### config.mk
export PLATFORM = asap7
export DESIGN_NAME = hazard_ctrl
export DESIGN_NICKNAME = d
export VERILOG_FILES = /design/src/rtl/hazard_pkg.sv /design/src/rtl/md_busy_timer.sv /design/src/rtl/hazard_ctrl.sv
export SDC_FILE = /design/constraint.sdc
export NUM_CORES = 1
export LEC_CHECK = 0
export ABC_CLOCK_PERIOD_IN_PS = 250
export BUFFER_PORTS_ARGS = -buffer_cell BUFx4_ASAP7_75t_R
export CAP_MARGIN = 20
export CORE_MARGIN = 1.5
export CORE_UTILIZATION = 39
export CORNER = WC
export DETAILED_ROUTE_END_ITERATION = 6
export PLACE_DENSITY = 0.78
export SKIP_LAST_GASP = 1
export SLEW_MARGIN = 20
export SYNTH_ARGS = -nofsm -noshare
export SYNTH_HDL_FRONTEND = slang
export SYNTH_SLANG_ARGS = --single-unit
### constraint.sdc
# times in ps, capacitances in fF
create_clock -name clk -period 250 [get_ports clk]
set_clock_uncertainty 10 [all_clocks]
set_input_delay 25 -clock clk [delete_from_list [all_inputs] [get_ports clk]]
set_output_delay 25 -clock clk [all_outputs]
set_load 5 [all_outputs]
### src/rtl/hazard_pkg.sv
// Shared widths, constants and MD FSM encoding for the hazard controller.
package hazard_pkg;

   localparam int TWIDTH = 2;
   localparam logic [TWIDTH-1:0] TUSE_UNUSED = 2'd3;
   localparam int CNT_W = 4;

   typedef enum logic {
      MD_IDLE = 1'b0,
      MD_BUSY = 1'b1
   } md_state_e;

endpackage

### src/rtl/md_busy_timer.sv
// Multiply/divide busy timer: loads the operation latency on start and counts down.
// MULT_LAT and DIV_LAT must both lie in 1..15 to fit the counter.
module md_busy_timer
   import hazard_pkg::*;
#(
   parameter int MULT_LAT = 5,
   parameter int DIV_LAT  = 10
) (
   input  logic clk,
   input  logic reset,
   input  logic start_i,
   input  logic div_i,
   output logic busy_o
);

   localparam logic [CNT_W-1:0] MULT_CNT = CNT_W'(MULT_LAT);
   localparam logic [CNT_W-1:0] DIV_CNT  = CNT_W'(DIV_LAT);

   md_state_e        state_q, state_d;
   logic [CNT_W-1:0] cnt_q, cnt_d;

   always_ff @(posedge clk) begin
      if (reset) begin
         state_q <= MD_IDLE;
         cnt_q   <= '0;
      end else begin
         state_q <= state_d;
         cnt_q   <= cnt_d;
      end
   end

   // A start arriving while already busy is dropped; the running operation owns the unit.
   always_comb begin
      state_d = state_q;
      cnt_d   = cnt_q;
      case (state_q)
         MD_IDLE: begin
            if (start_i) begin
               state_d = MD_BUSY;
               cnt_d   = div_i ? DIV_CNT : MULT_CNT;
            end
         end
         MD_BUSY: begin
            if (cnt_q == CNT_W'(1)) begin
               state_d = MD_IDLE;
               cnt_d   = '0;
            end else begin
               cnt_d = cnt_q - CNT_W'(1);
            end
         end
         default: begin
            state_d = MD_IDLE;
            cnt_d   = '0;
         end
      endcase
   end

   assign busy_o = (state_q == MD_BUSY);

endmodule

### src/rtl/hazard_ctrl.sv
// Pipeline hazard controller: Tuse/Tnew data-hazard stalls plus MD-unit stalls.
// Optional macro HAZARD_PERF_EN adds a saturating stalled-cycle counter.
module hazard_ctrl
   import hazard_pkg::*;
#(
   parameter int MULT_LAT = 5,
   parameter int DIV_LAT  = 10
) (
   input  logic              clk,
   input  logic              reset,
   input  logic [4:0]        d_rs_addr,
   input  logic [4:0]        d_rt_addr,
   input  logic [TWIDTH-1:0] d_rs_tuse,
   input  logic [TWIDTH-1:0] d_rt_tuse,
   input  logic [4:0]        e_wr_addr,
   input  logic [4:0]        m_wr_addr,
   input  logic [TWIDTH-1:0] e_tnew,
   input  logic [TWIDTH-1:0] m_tnew,
   input  logic              d_is_md,
   input  logic              e_md_start,
   input  logic              e_md_div,
   output logic              pc_freeze,
   output logic              d_en,
   output logic              e_flush,
   output logic              md_busy,
   output logic [31:0]       stall_cnt
);

   logic rs_e_hz, rt_e_hz, rs_m_hz, rt_m_hz;
   logic stall_md, stall;

   md_busy_timer #(
      .MULT_LAT(MULT_LAT),
      .DIV_LAT (DIV_LAT)
   ) u_md_timer (
      .clk    (clk),
      .reset  (reset),
      .start_i(e_md_start),
      .div_i  (e_md_div),
      .busy_o (md_busy)
   );

   // r0 never carries a dependency, so a zero source address cannot match a producer.
   assign rs_e_hz = (d_rs_addr != 5'd0) && (d_rs_addr == e_wr_addr) && (d_rs_tuse < e_tnew);
   assign rt_e_hz = (d_rt_addr != 5'd0) && (d_rt_addr == e_wr_addr) && (d_rt_tuse < e_tnew);
   assign rs_m_hz = (d_rs_addr != 5'd0) && (d_rs_addr == m_wr_addr) && (d_rs_tuse < m_tnew);
   assign rt_m_hz = (d_rt_addr != 5'd0) && (d_rt_addr == m_wr_addr) && (d_rt_tuse < m_tnew);

   assign stall_md = d_is_md && (md_busy || e_md_start);
   assign stall    = rs_e_hz || rt_e_hz || rs_m_hz || rt_m_hz || stall_md;

   assign pc_freeze = stall;
   assign d_en      = !stall;
   assign e_flush   = stall;

`ifdef HAZARD_PERF_EN
   logic [31:0] stall_cnt_q, stall_cnt_d;

   always_comb begin
      stall_cnt_d = stall_cnt_q;
      if (stall && (stall_cnt_q != 32'hFFFF_FFFF)) begin
         stall_cnt_d = stall_cnt_q + 32'd1;
      end
   end

   always_ff @(posedge clk) begin
      if (reset) begin
         stall_cnt_q <= '0;
      end else begin
         stall_cnt_q <= stall_cnt_d;
      end
   end

   assign stall_cnt = stall_cnt_q;
`else
   assign stall_cnt = '0;
`endif

endmodule
# [After elaboration in Yosys (flattened, before gate mapping)]
# Index checks and enable logic that the tools add are counted.
[word_totals] register_bits=5 inputBits=33 out_inout_bits=36 word_cells=38
[classes] addsub=1 n_lt_le_gt_ge=4 n_eq_ne=6 muxes=7 bitwise=1 n_reduce_logical=17
[op_table] cell="equality test 5 bit" count=4
[op_table] cell="two-way mux 4 bit" count=3
[op_table] cell="nonzero test 5 bit" count=2
[op_table] cell="logical AND 1 bit" count=9
[op_table] cell="less-than comparator 2 bit" count=4
[op_table] cell="one-hot mux 4 bit (2 select lines)" count=1
[op_table] cell="logical OR 1 bit" count=5
[op_table] cell="equality test 4 x 1 -> 1 bit (second input constant)" count=1
[op_table] cell="subtractor 4 x 1 -> 4 bit (second input constant)" count=1
[op_table] cell="two-way mux 1 bit" count=2
[op_table] cell="inequality test 2 bit (second input constant)" count=1
[op_table] cell="one-hot mux 1 bit (2 select lines)" count=1
[op_table] cell="zero test 1 bit" count=1
[op_table] cell="inverter 1 bit" count=1

# [Longest topological paths before layout]
# Gate-level depths: netlist of run 1.
[logic_depth] word_depth=8 ltp_mapped=6 ltp_nobuf=5

# [By module]
# From an unflattened synthesis of run 1, not the netlist that was laid out.
[unflattened] hier_cells=115 hier_area_um2=13.122
[by_module_without_submodules] module="hazard_ctrl" instances=1 cells_each=83 area_per_inst_um2=8.617 seq_area_each_um2=0.000
[by_module_without_submodules] module="md_busy_timer" instances=1 cells_each=32 area_per_inst_um2=4.505 seq_area_each_um2=1.458

# [Least setup slack after synthesis of run 1]
# No wires, ideal clock.
[synth_timing] path_kind="input to output" start="in m_wr_addr[3]" end="out pc_freeze" arrival_ps=282.8 required_time_ps=215.0 setup_slack_ps=-67.8 cell_stages=6 n_path_buf=1 cell_sequence="XNOR2x1 OA21x2 AND5x1 AO21x2 AO221x2 BUFx2"
[synth_between] elab_chain_cells=6 word_cells_on_any_way=9 cone_classes="2 x eq/ne; 7 x reduce/logical"
[synth_lines] element="start, declared" line_no="hazard_ctrl.sv:16" rtl="input logic [4:0] m_wr_addr,"
[synth_lines] element="equality test 5 bit" line_no="hazard_ctrl.sv:46" rtl="assign rs_m_hz = (d_rs_addr != 5'd0) && (d_rs_addr == m_wr_addr) && (d_rs_tuse < m_tnew);"
[synth_lines] element="logical AND 1 bit (2 in a row)" line_no="hazard_ctrl.sv:46"
[synth_lines] element="logical OR 1 bit" line_no="hazard_ctrl.sv:50" rtl="assign stall = rs_e_hz || rt_e_hz || rs_m_hz || rt_m_hz || stall_md;"
[synth_lines] element="logical OR 1 bit (*) (2 in a row)" line_no="hazard_ctrl.sv:50"
[synth_lines] element="end, declared" line_no="hazard_ctrl.sv:22" rtl="output logic pc_freeze,"
# Every way passes the cells marked *; elsewhere a longest branch is shown, timed or not.

# [Final worst setup path of run 1]
[layout_timing] start="in d_rs_addr[3]" end="out pc_freeze"
[layout_between] elab_chain_cells=7 word_cells_on_any_way=11 cone_classes="2 x eq/ne; 9 x reduce/logical"
[layout_lines] element="start, declared" line_no="hazard_ctrl.sv:11" rtl="input logic [4:0] d_rs_addr,"
[layout_lines] element="equality test 5 bit or nonzero test 5 bit (tied branches)" line_no="hazard_ctrl.sv:44, hazard_ctrl.sv:46"
[layout_lines] element="logical AND 1 bit (2 in a row)" line_no="hazard_ctrl.sv:44" rtl="assign rs_e_hz = (d_rs_addr != 5'd0) && (d_rs_addr == e_wr_addr) && (d_rs_tuse < e_tnew);"
[layout_lines] element="logical OR 1 bit" line_no="hazard_ctrl.sv:50"
[layout_lines] element="logical OR 1 bit (*) (3 in a row)" line_no="hazard_ctrl.sv:50"
# Marks and branches as above.

==> summary.txt, run 1 <==
Routing
  – M4 WL: 41 um
  – Via Count: 1034
  – Routed len/inst: around 1.6 um
  – Final WL: ~330 um
  – DRC Markers: 0
  – M3 WL: 156 um
  – Wire length on M2: 97 um
  – Initial DRC count: 12
  – First-pass DRT Iterations: 2
  – Antenna Nets Post-Route: 0
  – Vias per inst: around 5.0

STA
  – Slew Limit Fails: 0
  – Final Cycle Share: 125%
  – Final setup fails: 9
  – Final Hold Viols: 0
  – Max_slew headroom: 86.0%
  – Unrepaired setup endpoints after global routing: true
  – Tmin final: 314 ps
  – Worst-Margin Slew: 44.6 ps
  – Setup ws final: -63.6 ps
  – Hold_ws: between 9 and 10 ps
  – Max Freq: approximately 3200 MHz
  – Final TNS setup: -396 ps

Logic synthesis
  – Synth unique cells: 23
  – Top FF cell, synth: DFFHQNx1
  – Synth area leader: BUFx2
  – Ys Warns: 1
  – Most common library cells after synthesis: BUFx2 (35), XNOR2x2 (15), INVx1 (11)
  – Yosys top cell area share: 20.5%
  – Cells after synthesis: 114
  – Async SR Flop Fraction: 0%
  – Synthesized area per cell: 0.109 sq um
  – Synthesized flop and latch total: 5
  – Synthesized area: 12.4 sq um
  – Most frequent cell after synthesis: BUFx2
  – Sequential fraction of the synthesis area: 11.7%
  – Synth top area cells: BUFx2 (21%), XNOR2x2 (19%), DFFHQNx1 (12%)

CTS
  – Worst skew pair latency: 52 ps
  – Max Buffers Root-to-Sink: 2
  – CTS clk-pin slew, worst paths: 18 ps
  – CTS tree: done
  – # clock sinks: 5
  – CTS Hold Bufs: 0
  – # H-tree levels: 1
  – CTS buffer count: 3
  – CTS root buf: BUFx2

Critical path
  – Crit end category: output port
  – Crit path DAT: about 280 ps
  – Top cell family by delay on the critical path: compound AO/OA/AOI/OAI gates
  – Critical Path Fanout Max: 3
  – Crit-path slowest cell: AO221x2
  – Critical-path cell list: BUFx12f > XNOR2x2 > OA21x2 > AND4x1 > OA21x2 > AO221x2 > BUFx6f
  – Critical path buffers and inverters: 2
  – Setup CP Type: input port to output port
  – Max stage delay on crit path: 62 ps
  – Crit path top cell by count: OA21x2
  – CP Data Required Time: 215 ps
  – Critical Path Source Type: input port

Placement
  – Gpl congestion: 0.502
  – Hpwl dp: 299 um
  – Port bufs: 36

Global route
  – First-pass GRT wire length: roughly 500 um
  – GRT overflow: 0
  – Total Routing Usage GR: 5.27%
  – Largest net degree at the start of global routing: 8
  – Vias in the first global route: 1113

Pwr
  – Internal power: 0.0000777 W
  – Pwr/cell area: 5990 nW/um^2
  – Reg power frac: 18.5%
  – Clk pwr share: 16.6%
  – Switching share of power: 35.4%
  – Peak supply drop: 0.00343 V
  – Combinational share of power: 64.9%
  – Net switching power: about 0.000043 W
  – Lkg Pwr: between 200 and 300 nW

Floorplanning
  – Full die area: roughly 75 sq um
  – I/O Pins: 69
  – Die H: ~8.6 um
  – Core ar.: about 30 sq um
  – Row count: 20
  – Die Span X: just under 9 um
  – Starting Density: 41.0%

Outcome
  – Status: finished, violations left
  – Failing checks: setup timing

Finish
  – Fillers: 154
  – ANT cells: 0
  – Layout cell share with drive strength beyond 1: 60.0%
  – Final net count: ~200
  – Syn-to-layout area delta: 62.0%

Job
  – Max Cap Viol: 0

Worst hold path
  – Min-Delay Path Class: input port to flip-flop
per-layer routing:
layer	GRT usage, %	share of wire (%)	vias up
M1	-	-	415
M2	8.12	29	488
M3	10.8	47	88
M4	3.22	12	43
M5	3.76	11	0
M6	0	0	0
M7	0	0	-
metrics by stage:
| step | setup WS [ps] | std cells | util [%] | instance area [sq um] | total power [W] |
|---|---|---|---|---|---|
| 6_report | -63.6 | 205 | 66.4 | 20.1 | 0.000121 |
| 5_1_grt | -69.5 | 205 | 66.4 | 20.1 | 0.000125 |
| 4_1_cts | -66.7 | 204 | 62.7 | 19.0 | 0.000116 |
| 3_5_place_dp | -93.6 | 198 | 56.3 | 17.1 | 0.0000894 |
| 3_3_place_gp | -92.5 | 198 | 56.3 | 17.1 | 0.0000887 |
| 2_1_floorplan | -57.2 | 145 | - | 13.9 | 0.0000742 |
power by group through the flow:
stage           Clock, W  Sequential [W]  Combinational, W
2_1_floorplan          0       0.0000235         0.0000507
3_3_place_gp           0       0.0000228         0.0000659
3_5_place_dp           0       0.0000229         0.0000665
4_1_cts        0.0000204       0.0000224         0.0000732
5_1_grt        0.0000210       0.0000225         0.0000811
6_report       0.0000200       0.0000224         0.0000783
cell type report:
type	instances	area (sq um)	area share, %
well taps	40	1.17	5.79
clock buffers	4	0.292	1.45
inverters	11	0.598	2.97
tie cells	32	1.40	6.95
multi-input cells	62	7.92	39.3
flip-flops and latches	5	1.46	7.24
repair buffers	51	7.32	36.3
layout by cell type (no fill, tap or decap), types with 2 or more instances in the layout:
master and n:
NAND2x1 2, TIELOx1 32, BUFx4 10, AND3x1 3, AND5x1 3, AO22x1 2
INVx2 2, OR4x1 2, BUFx12f 12, BUFx4f 8, INVx3 3, BUFx3 4
BUFx2 12, DFFHQNx1 5, AND2x2 4, OA211x2 5, INVx1 6, NOR2x1 2
XNOR2x2 15, XNOR2x1 6, OA21x2 9, BUFx6f 8
worst reg2reg max path, delay by kind of cell, from the launching register on:
kind / cells / stage delay [ps]
and+or+nand+nor: 1 / 55
DFF: 1 / 85
AOI/OAI and AO/OA: 2 / 83
buffers and inverters: 2 / 67
registers in the layout (all words and copies together), names as in the netlist:
signal             flops
u_md_timer.busy_o      1
u_md_timer.cnt_q       4
path summary, 6_finish.rpt:
kind	to	cells past startpoint	startpoint	slack (ps)
worst min register to register	u_md_timer.cnt_q[3]$_SDFFE_PP0P_	2	u_md_timer.cnt_q[3]$_SDFFE_PP0P_	101
worst max-delay path	pc_freeze	7	d_rs_addr[3]	-64
worst min-delay path	u_md_timer.cnt_q[2]$_SDFFE_PP0P_	3	reset	9
worst max register to register	u_md_timer.cnt_q[3]$_SDFFE_PP0P_	5	u_md_timer.busy_o$_SDFF_PP0_	-53
what timing repair did:
item / in CTS / in global routing
gates resized for setup: 57 / 14
setup buffers: 3 / 2
gates cloned: 0 / 0
endpoints found under the setup margin: 9 / 9
pin swaps: 28 / 13
kinds of logic after synthesis:
group                      Yosys count  synth area share (%)
other                                1                 0.352
xor gates and xnor gates            21                  27.8
DFF                                  5                  11.7
and+or+nand+nor                     20                  15.7
adders and majority gates            1                  1.06
buffers and inverters               46                  24.4
AOI/OAI and AO/OA                   20                  19.0
(Power assumes the default switching activity.)
==> run 2: changes to the inputs <==
--- a/config.mk
+++ b/config.mk
@@ -12,9 +12,11 @@
 export CORE_UTILIZATION = 39
 export CORNER = WC
 export DETAILED_ROUTE_END_ITERATION = 6
-export PLACE_DENSITY = 0.78
+export PLACE_DENSITY = 0.77
 export SKIP_LAST_GASP = 1
 export SLEW_MARGIN = 20
 export SYNTH_ARGS = -nofsm -noshare
 export SYNTH_HDL_FRONTEND = slang
+export SYNTH_HIERARCHICAL = 1
+export SYNTH_MINIMUM_KEEP_SIZE = 0
 export SYNTH_SLANG_ARGS = --single-unit
==> run 2 against run 1 <==
Net effect: the flow still finishes with violations (setup timing); worst hold slack better by 2.5 ps; critical path depth down 2; clock-buffer cell count unchanged; synthesized cell count up 0.88%; register-to-register slack about the same; non-clock buffer count unchanged; final cell count up 1.5%; critical path type is now flip-flop to output port; critical endpoint is now e_flush.
==> summary.txt, run 2 <==
Outcome
  – Status: finished, violations left
  – Failing checks: setup timing

Logic synthesis
  – Synthesized area per cell: 0.114 sq um
  – Sequential fraction of the synthesis area: 11.1%
  – Synth top area cells: XNOR2x2 (20%), BUFx2 (18%), DFFHQNx1 (11%)
  – Ys Warns: 33
  – Cells after synthesis: between 100 and 150
  – Yosys top cell area share: 19.6%
  – Top FF cell, synth: DFFHQNx1
  – Synth unique cells: 30
  – Most common library cells after synthesis: BUFx2 (33), XNOR2x2 (16), INVx1 (10)
  – Synthesized area: 13.1 sq um
  – Most frequent cell after synthesis: BUFx2
  – Async SR Flop Fraction: 0%
  – Synthesized flop and latch total: 5
  – Synth area leader: XNOR2x2

Floorplanning
  – I/O Pins: 69
  – Die Span X: 8.80 um
  – Starting Density: about two fifths
  – Core ar.: 32.8 sq um
  – Row count: 21
  – Die H: 8.80 um
  – Full die area: 77.4 sq um

Routing
  – DRC Markers: 0
  – Initial DRC count: 5
  – Routed len/inst: 1.62 um
  – Via Count: 1079
  – M3 WL: 157 um
  – Vias per inst: 5.19
  – Final WL: 336 um
  – First-pass DRT Iterations: 2
  – M4 WL: 51 um
  – Antenna Nets Post-Route: 0
  – Wire length on M2: between 100 and 150 um

Global route
  – Vias in the first global route: ~1100
  – GRT overflow: 0
  – First-pass GRT wire length: approximately 530 um
  – Total Routing Usage GR: 5.44%
  – Largest net degree at the start of global routing: 8

STA
  – Setup ws final: -94.7 ps
  – Slew Limit Fails: 0
  – Final Hold Viols: 0
  – Tmin final: 345 ps
  – Hold_ws: 11.5 ps
  – Unrepaired setup endpoints after global routing: true
  – Final Cycle Share: 138%
  – Max Freq: 2900 MHz
  – Worst-Margin Slew: 92.2 ps
  – Final setup fails: 9
  – Max_slew headroom: about 70%

Finish
  – Syn-to-layout area delta: 43.7%
  – ANT cells: 0
  – Largest Register: u_md_timer/cnt_q
  – Max FFs per register: 4
  – Layout cell share with drive strength beyond 1: 54.8%
  – Final net count: 200
  – Commonest non-fill, non-tap cells in the layout: TIELOx1 (32), BUFx4 (18), XNOR2x2 (16)
  – Commonest non-fill, non-tap cell in the layout: TIELOx1

Critical path
  – Crit end category: output port
  – CP Data Required Time: 215 ps
  – Setup CP Type: flip-flop to output port
  – Crit path DAT: slightly above 300 ps
  – Critical Path Source Type: flip-flop
  – Critical Path Fanout Max: 2

Pwr
  – Design Power: 0.000115 W
  – Peak supply drop: 0.00382 V
  – Pwr/cell area: 6110 nW/um^2
  – Lkg Pwr: 212 nW

CTS
  – CTS buffer count: 3
  – Max Buffers Root-to-Sink: 2
  – CTS tree: done
  – # clock sinks: 5
  – CTS clk-pin slew, worst paths: 20 ps
  – # H-tree levels: 1
  – Worst skew pair latency: approximately 53 ps
  – CTS root buf: BUFx2

Placement
  – Pre-CTS WS: -93.8 ps
  – Gpl congestion: 0.508
  – Hpwl dp: ~300 um
  – Port bufs: 36

Job
  – Max Cap Viol: 0

Worst hold path
  – Min-Delay Path Class: input port to flip-flop
run 2: final timing paths:
path,from,end,slack [ps],depth (start not counted)
hold reg to reg,u_md_timer/cnt_q[3]$_SDFFE_PP0P_,u_md_timer/busy_o$_SDFF_PP0_,109,2
setup reg to reg,u_md_timer/busy_o$_SDFF_PP0_,u_md_timer/cnt_q[3]$_SDFFE_PP0P_,-53,6
setup / recovery,u_md_timer/busy_o$_SDFF_PP0_,e_flush,-95,5
hold / removal,reset,u_md_timer/busy_o$_SDFF_PP0_,11,3
run 2: metrics by stage:
| step | std cells | TNS [ps] | util [%] | cell area [sq um] |
|---|---|---|---|---|
| after CTS | 211 | -751 | 58.9 | 19.3 |
| after detailed placement | 198 | -468 | 53.0 | 17.4 |
| after global routing | 208 | -583 | 57.5 | 18.9 |
| after global placement | 198 | -473 | 53.0 | 17.4 |
| final | 208 | -497 | 57.5 | 18.9 |
| after floorplan | 146 | -166 | - | 14.6 |
run 2: critical path, stage by stage (launching register included):
cell and delay (ps):
DFFHQNx1 80, BUFx6f 36, INVx11 10, OR2x6 37, AO221x2 58, BUFx6f 34
run 2: cell type report:
type	count	area, sq um
Tap cell	42	1.22
Clock buffer	4	0.292
Timing Repair Buffer	51	5.54
Inverter	11	0.642
Sequential cell	5	1.46
Fill cell	181	13.9
Multi-Input combinational cell	63	8.30
Tie cell	32	1.40
run 2: cell families (layout without fill, tap and decap cells):
group,after synthesis,in the layout,share of synthesized area (%)
buffers and inverters,46,66,26.2
XOR/XNOR,20,20,24.9
flip-flops,5,5,11.1
AO/OA/AOI/OAI,23,23,22.7
other,1,32,0.333
AND/OR/NAND/NOR,20,20,14.8
run 2: per-layer routing:
metal,GRT usage (%),vias to the layer above,share of wire [%]
M3,11.7,92,47
M2,8.70,527,31
M7,0,-,0
M6,0,0,0
M5,2.41,0,6.8
M1,-,425,-
M4,3.83,35,15
run 2: report_power, final:
| part | total (W) | internal (W) | leakage, nW | switching [W] |
|---|---|---|---|---|
| Combinational | 0.0000715 | 0.0000369 | 193 | 0.0000344 |
| Sequential | 0.0000232 | 0.0000213 | 14.4 | 0.00000192 |
| Clock | 0.0000204 | 0.0000125 | 3.77 | 0.00000798 |
| Total | 0.000115 | 0.0000706 | 212 | 0.0000443 |
run 2: what timing repair did:
item,4_1_cts,5_1_grt
setup endpoints to repair,9,9
gates resized for setup,40,3
endpoints found under the hold margin,3,0
setup buffers,8,1
pin swaps,22,2
hold buffers,1,0
==> run 3: changes to the inputs <==
--- a/config.mk
+++ b/config.mk
@@ -5,14 +5,14 @@
 export SDC_FILE = /design/constraint.sdc
 export NUM_CORES = 1
 export LEC_CHECK = 0
-export ABC_CLOCK_PERIOD_IN_PS = 250
+export ABC_CLOCK_PERIOD_IN_PS = 400
 export BUFFER_PORTS_ARGS = -buffer_cell BUFx4_ASAP7_75t_R
 export CAP_MARGIN = 20
 export CORE_MARGIN = 1.5
-export CORE_UTILIZATION = 39
+export CORE_UTILIZATION = 47
 export CORNER = WC
 export DETAILED_ROUTE_END_ITERATION = 6
-export PLACE_DENSITY = 0.77
+export PLACE_DENSITY = 0.87
 export SKIP_LAST_GASP = 1
 export SLEW_MARGIN = 20
 export SYNTH_ARGS = -nofsm -noshare
==> constraint.sdc (replaced) <==
# times in ps, capacitances in fF
create_clock -name clk -period 400 [get_ports clk]
set_clock_uncertainty 10 [all_clocks]
set_input_delay 40 -clock clk [delete_from_list [all_inputs] [get_ports clk]]
set_output_delay 40 -clock clk [all_outputs]
set_load 5 [all_outputs]
==> run 3 against run 2 <==
Net effect: the flow now finishes without violations; setup slack improved by 110 ps; flip-flop and latch count unchanged; clock-buffer cell count unchanged; register-to-register slack improved by 140 ps.
==> summary.txt, run 3 (synthesis results as in run 2) <==
Outcome
  – Status: finished clean

Critical path
  – Crit-path slowest cell: DFFHQNx2
  – Critical path buffers and inverters: 2
  – Top cell family by delay on the critical path: flip-flops
  – CP Data Required Time: 350 ps
  – Max stage delay on crit path: roughly 110 ps
  – FF-to-FF setup slack: 84 ps
  – Crit path DAT: 334 ps
  – Setup CP Type: flip-flop to output port
  – Crit end category: output port
  – Critical-path cell list: INVx11 > OR2x4 > AO221x2 > BUFx4
  – Critical Path Fanout Max: 4
  – Critical Path Source Type: flip-flop

Placement
  – Port bufs: 36
  – Placed cell count: ~190
  – Hpwl dp: 299 um
  – Gpl congestion: 0.495

Routing
  – First-pass DRT Iterations: 3
  – M3 WL: 152 um
  – Initial DRC count: 14
  – M4 WL: roughly 40 um
  – DRC Markers: 0
  – Final WL: between 300 and 400 um
  – Antenna Nets Post-Route: 0
  – Vias per inst: 5.42
  – Via Count: slightly above 1000
  – Routed len/inst: 1.67 um
  – Wire length on M2: between 80 and 90 um

Worst hold path
  – Min-Delay Path Class: input port to flip-flop

STA
  – Final Hold Viols: 0
  – Max_slew headroom: 76.1%
  – Final TNS setup: 0 ps
  – Tmin final: 384 ps
  – Worst-Margin Slew: approximately 77 ps
  – Max Freq: 2600 MHz
  – Unrepaired setup endpoints after global routing: false
  – Slew Limit Fails: 0
  – Final Cycle Share: 96.0%
  – Final setup fails: 0

Floorplanning
  – Row count: 19
  – I/O Pins: approximately 70
  – Die H: between 8 and 9 um
  – Starting Density: 48.8%
  – Core ar.: 26.9 sq um
  – Full die area: 68.6 sq um
  – Die Span X: 8.28 um

CTS
  – CTS root buf: BUFx2
  – CTS buffer count: 3
  – CTS tree: done
  – Worst skew pair latency: 52 ps
  – # H-tree levels: 1
  – Post-CTS setup buffer count: 0
  – # clock sinks: 5
  – CTS clk-pin slew, worst paths: around 18 ps
  – CTS Hold Bufs: 0
  – Max Buffers Root-to-Sink: 2

Global route
  – Vias in the first global route: 1091
  – First-pass GRT wire length: 493 um
  – GRT overflow: 0
  – Largest net degree at the start of global routing: 10
  – Total Routing Usage GR: around 5.7%

Finish
  – Largest Register: u_md_timer/cnt_q
  – Max FFs per register: 4
  – Commonest non-fill, non-tap cells in the layout: BUFx4 (36), TIELOx1 (32), XNOR2x2 (16)
  – Syn-to-layout area delta: 28.2%
  – Layout cell share with drive strength beyond 1: around 50%
  – Final net count: about 190
  – Non-Filler Instances: 190
  – ANT cells: 0
  – Commonest non-fill, non-tap cell in the layout: BUFx4

Job
  – Max Cap Viol: 0

Pwr
  – Pwr/cell area: 3930 nW/um^2
  – Peak supply drop: 0.00217 V
  – Lkg Pwr: between 150 and 200 nW
-- run 3: changes by cell type in the layout (fill, tap and decap cells not counted), moves of 3 or more --
cell,change
BUFx3,-3
BUFx4,+18
BUFx2,-7
BUFx4f,-15
BUFx6f,-5
-- run 3: metal layers --
layer / part of all wire (%) / GRT usage [%] / vias to the layer above
M5: 12 / 4.33 / 0
M2: 27 / 8.40 / 501
M1: - / - / 396
M4: 12 / 3.96 / 43
M7: 0 / 0 / -
M3: 48 / 11.5 / 90
M6: 0 / 0 / 0
-- run 3: where the power goes --
| part | internal (W) | switching (W) | total [W] |
|---|---|---|---|
| Clock | 0.00000778 | 0.00000467 | 0.0000125 |
| Sequential | 0.0000134 | 0.00000168 | 0.0000151 |
| Combinational | 0.0000188 | 0.0000197 | 0.0000386 |
| Total | 0.0000399 | 0.0000260 | 0.0000662 |
-- run 3: worst paths after layout --
| path | startpoint | to | depth (start not counted) |
|---|---|---|---|
| setup reg to reg | u_md_timer/busy_o$_SDFF_PP0_ | u_md_timer/cnt_q[3]$_SDFFE_PP0P_ | 4 |
| hold / removal | reset | u_md_timer/cnt_q[2]$_SDFFE_PP0P_ | 2 |
| setup / recovery | u_md_timer/busy_o$_SDFF_PP0_ | pc_freeze | 4 |
| hold reg to reg | u_md_timer/cnt_q[3]$_SDFFE_PP0P_ | u_md_timer/busy_o$_SDFF_PP0_ | 2 |
-- run 3: stage by stage --
step           hold slack, ps  total power (W)  cell area [sq um]  setup slack (ps)  utilization (%)
6_report                 5.60        0.0000662               16.8              16.0             62.6
3_3_place_gp             62.1        0.0000532               16.5              23.7             61.5
3_5_place_dp             62.7        0.0000537               16.5              21.4             61.5
5_1_grt                  3.16        0.0000688               16.8              7.15             62.6
4_1_cts                  4.35        0.0000662               16.8              13.9             62.6
2_1_floorplan            23.0        0.0000475               14.5              44.9                -
-- run 3: worst reg2reg max path, delay by kind of cell, from the launching register on --
family          cells  stage delay, ps
flops               1             109
compound gates      2              73
buf+inv             1              65
simple gates        1              52
-- run 3: layout make-up --
type	instances	area [sq um]
clock buffers	4	0.292
fillers	161	10.0
inverters	11	0.627
multi-input cells	63	8.18
flip-flops and latches	5	1.47
well taps	38	1.11
tie cells	32	1.40
repair buffers	37	3.75
-- run 3: what timing repair did --
action	4_1_cts	5_1_grt
endpoints found under the hold margin	0	0
gates resized for setup	1	0
endpoints found under the setup margin	2	0
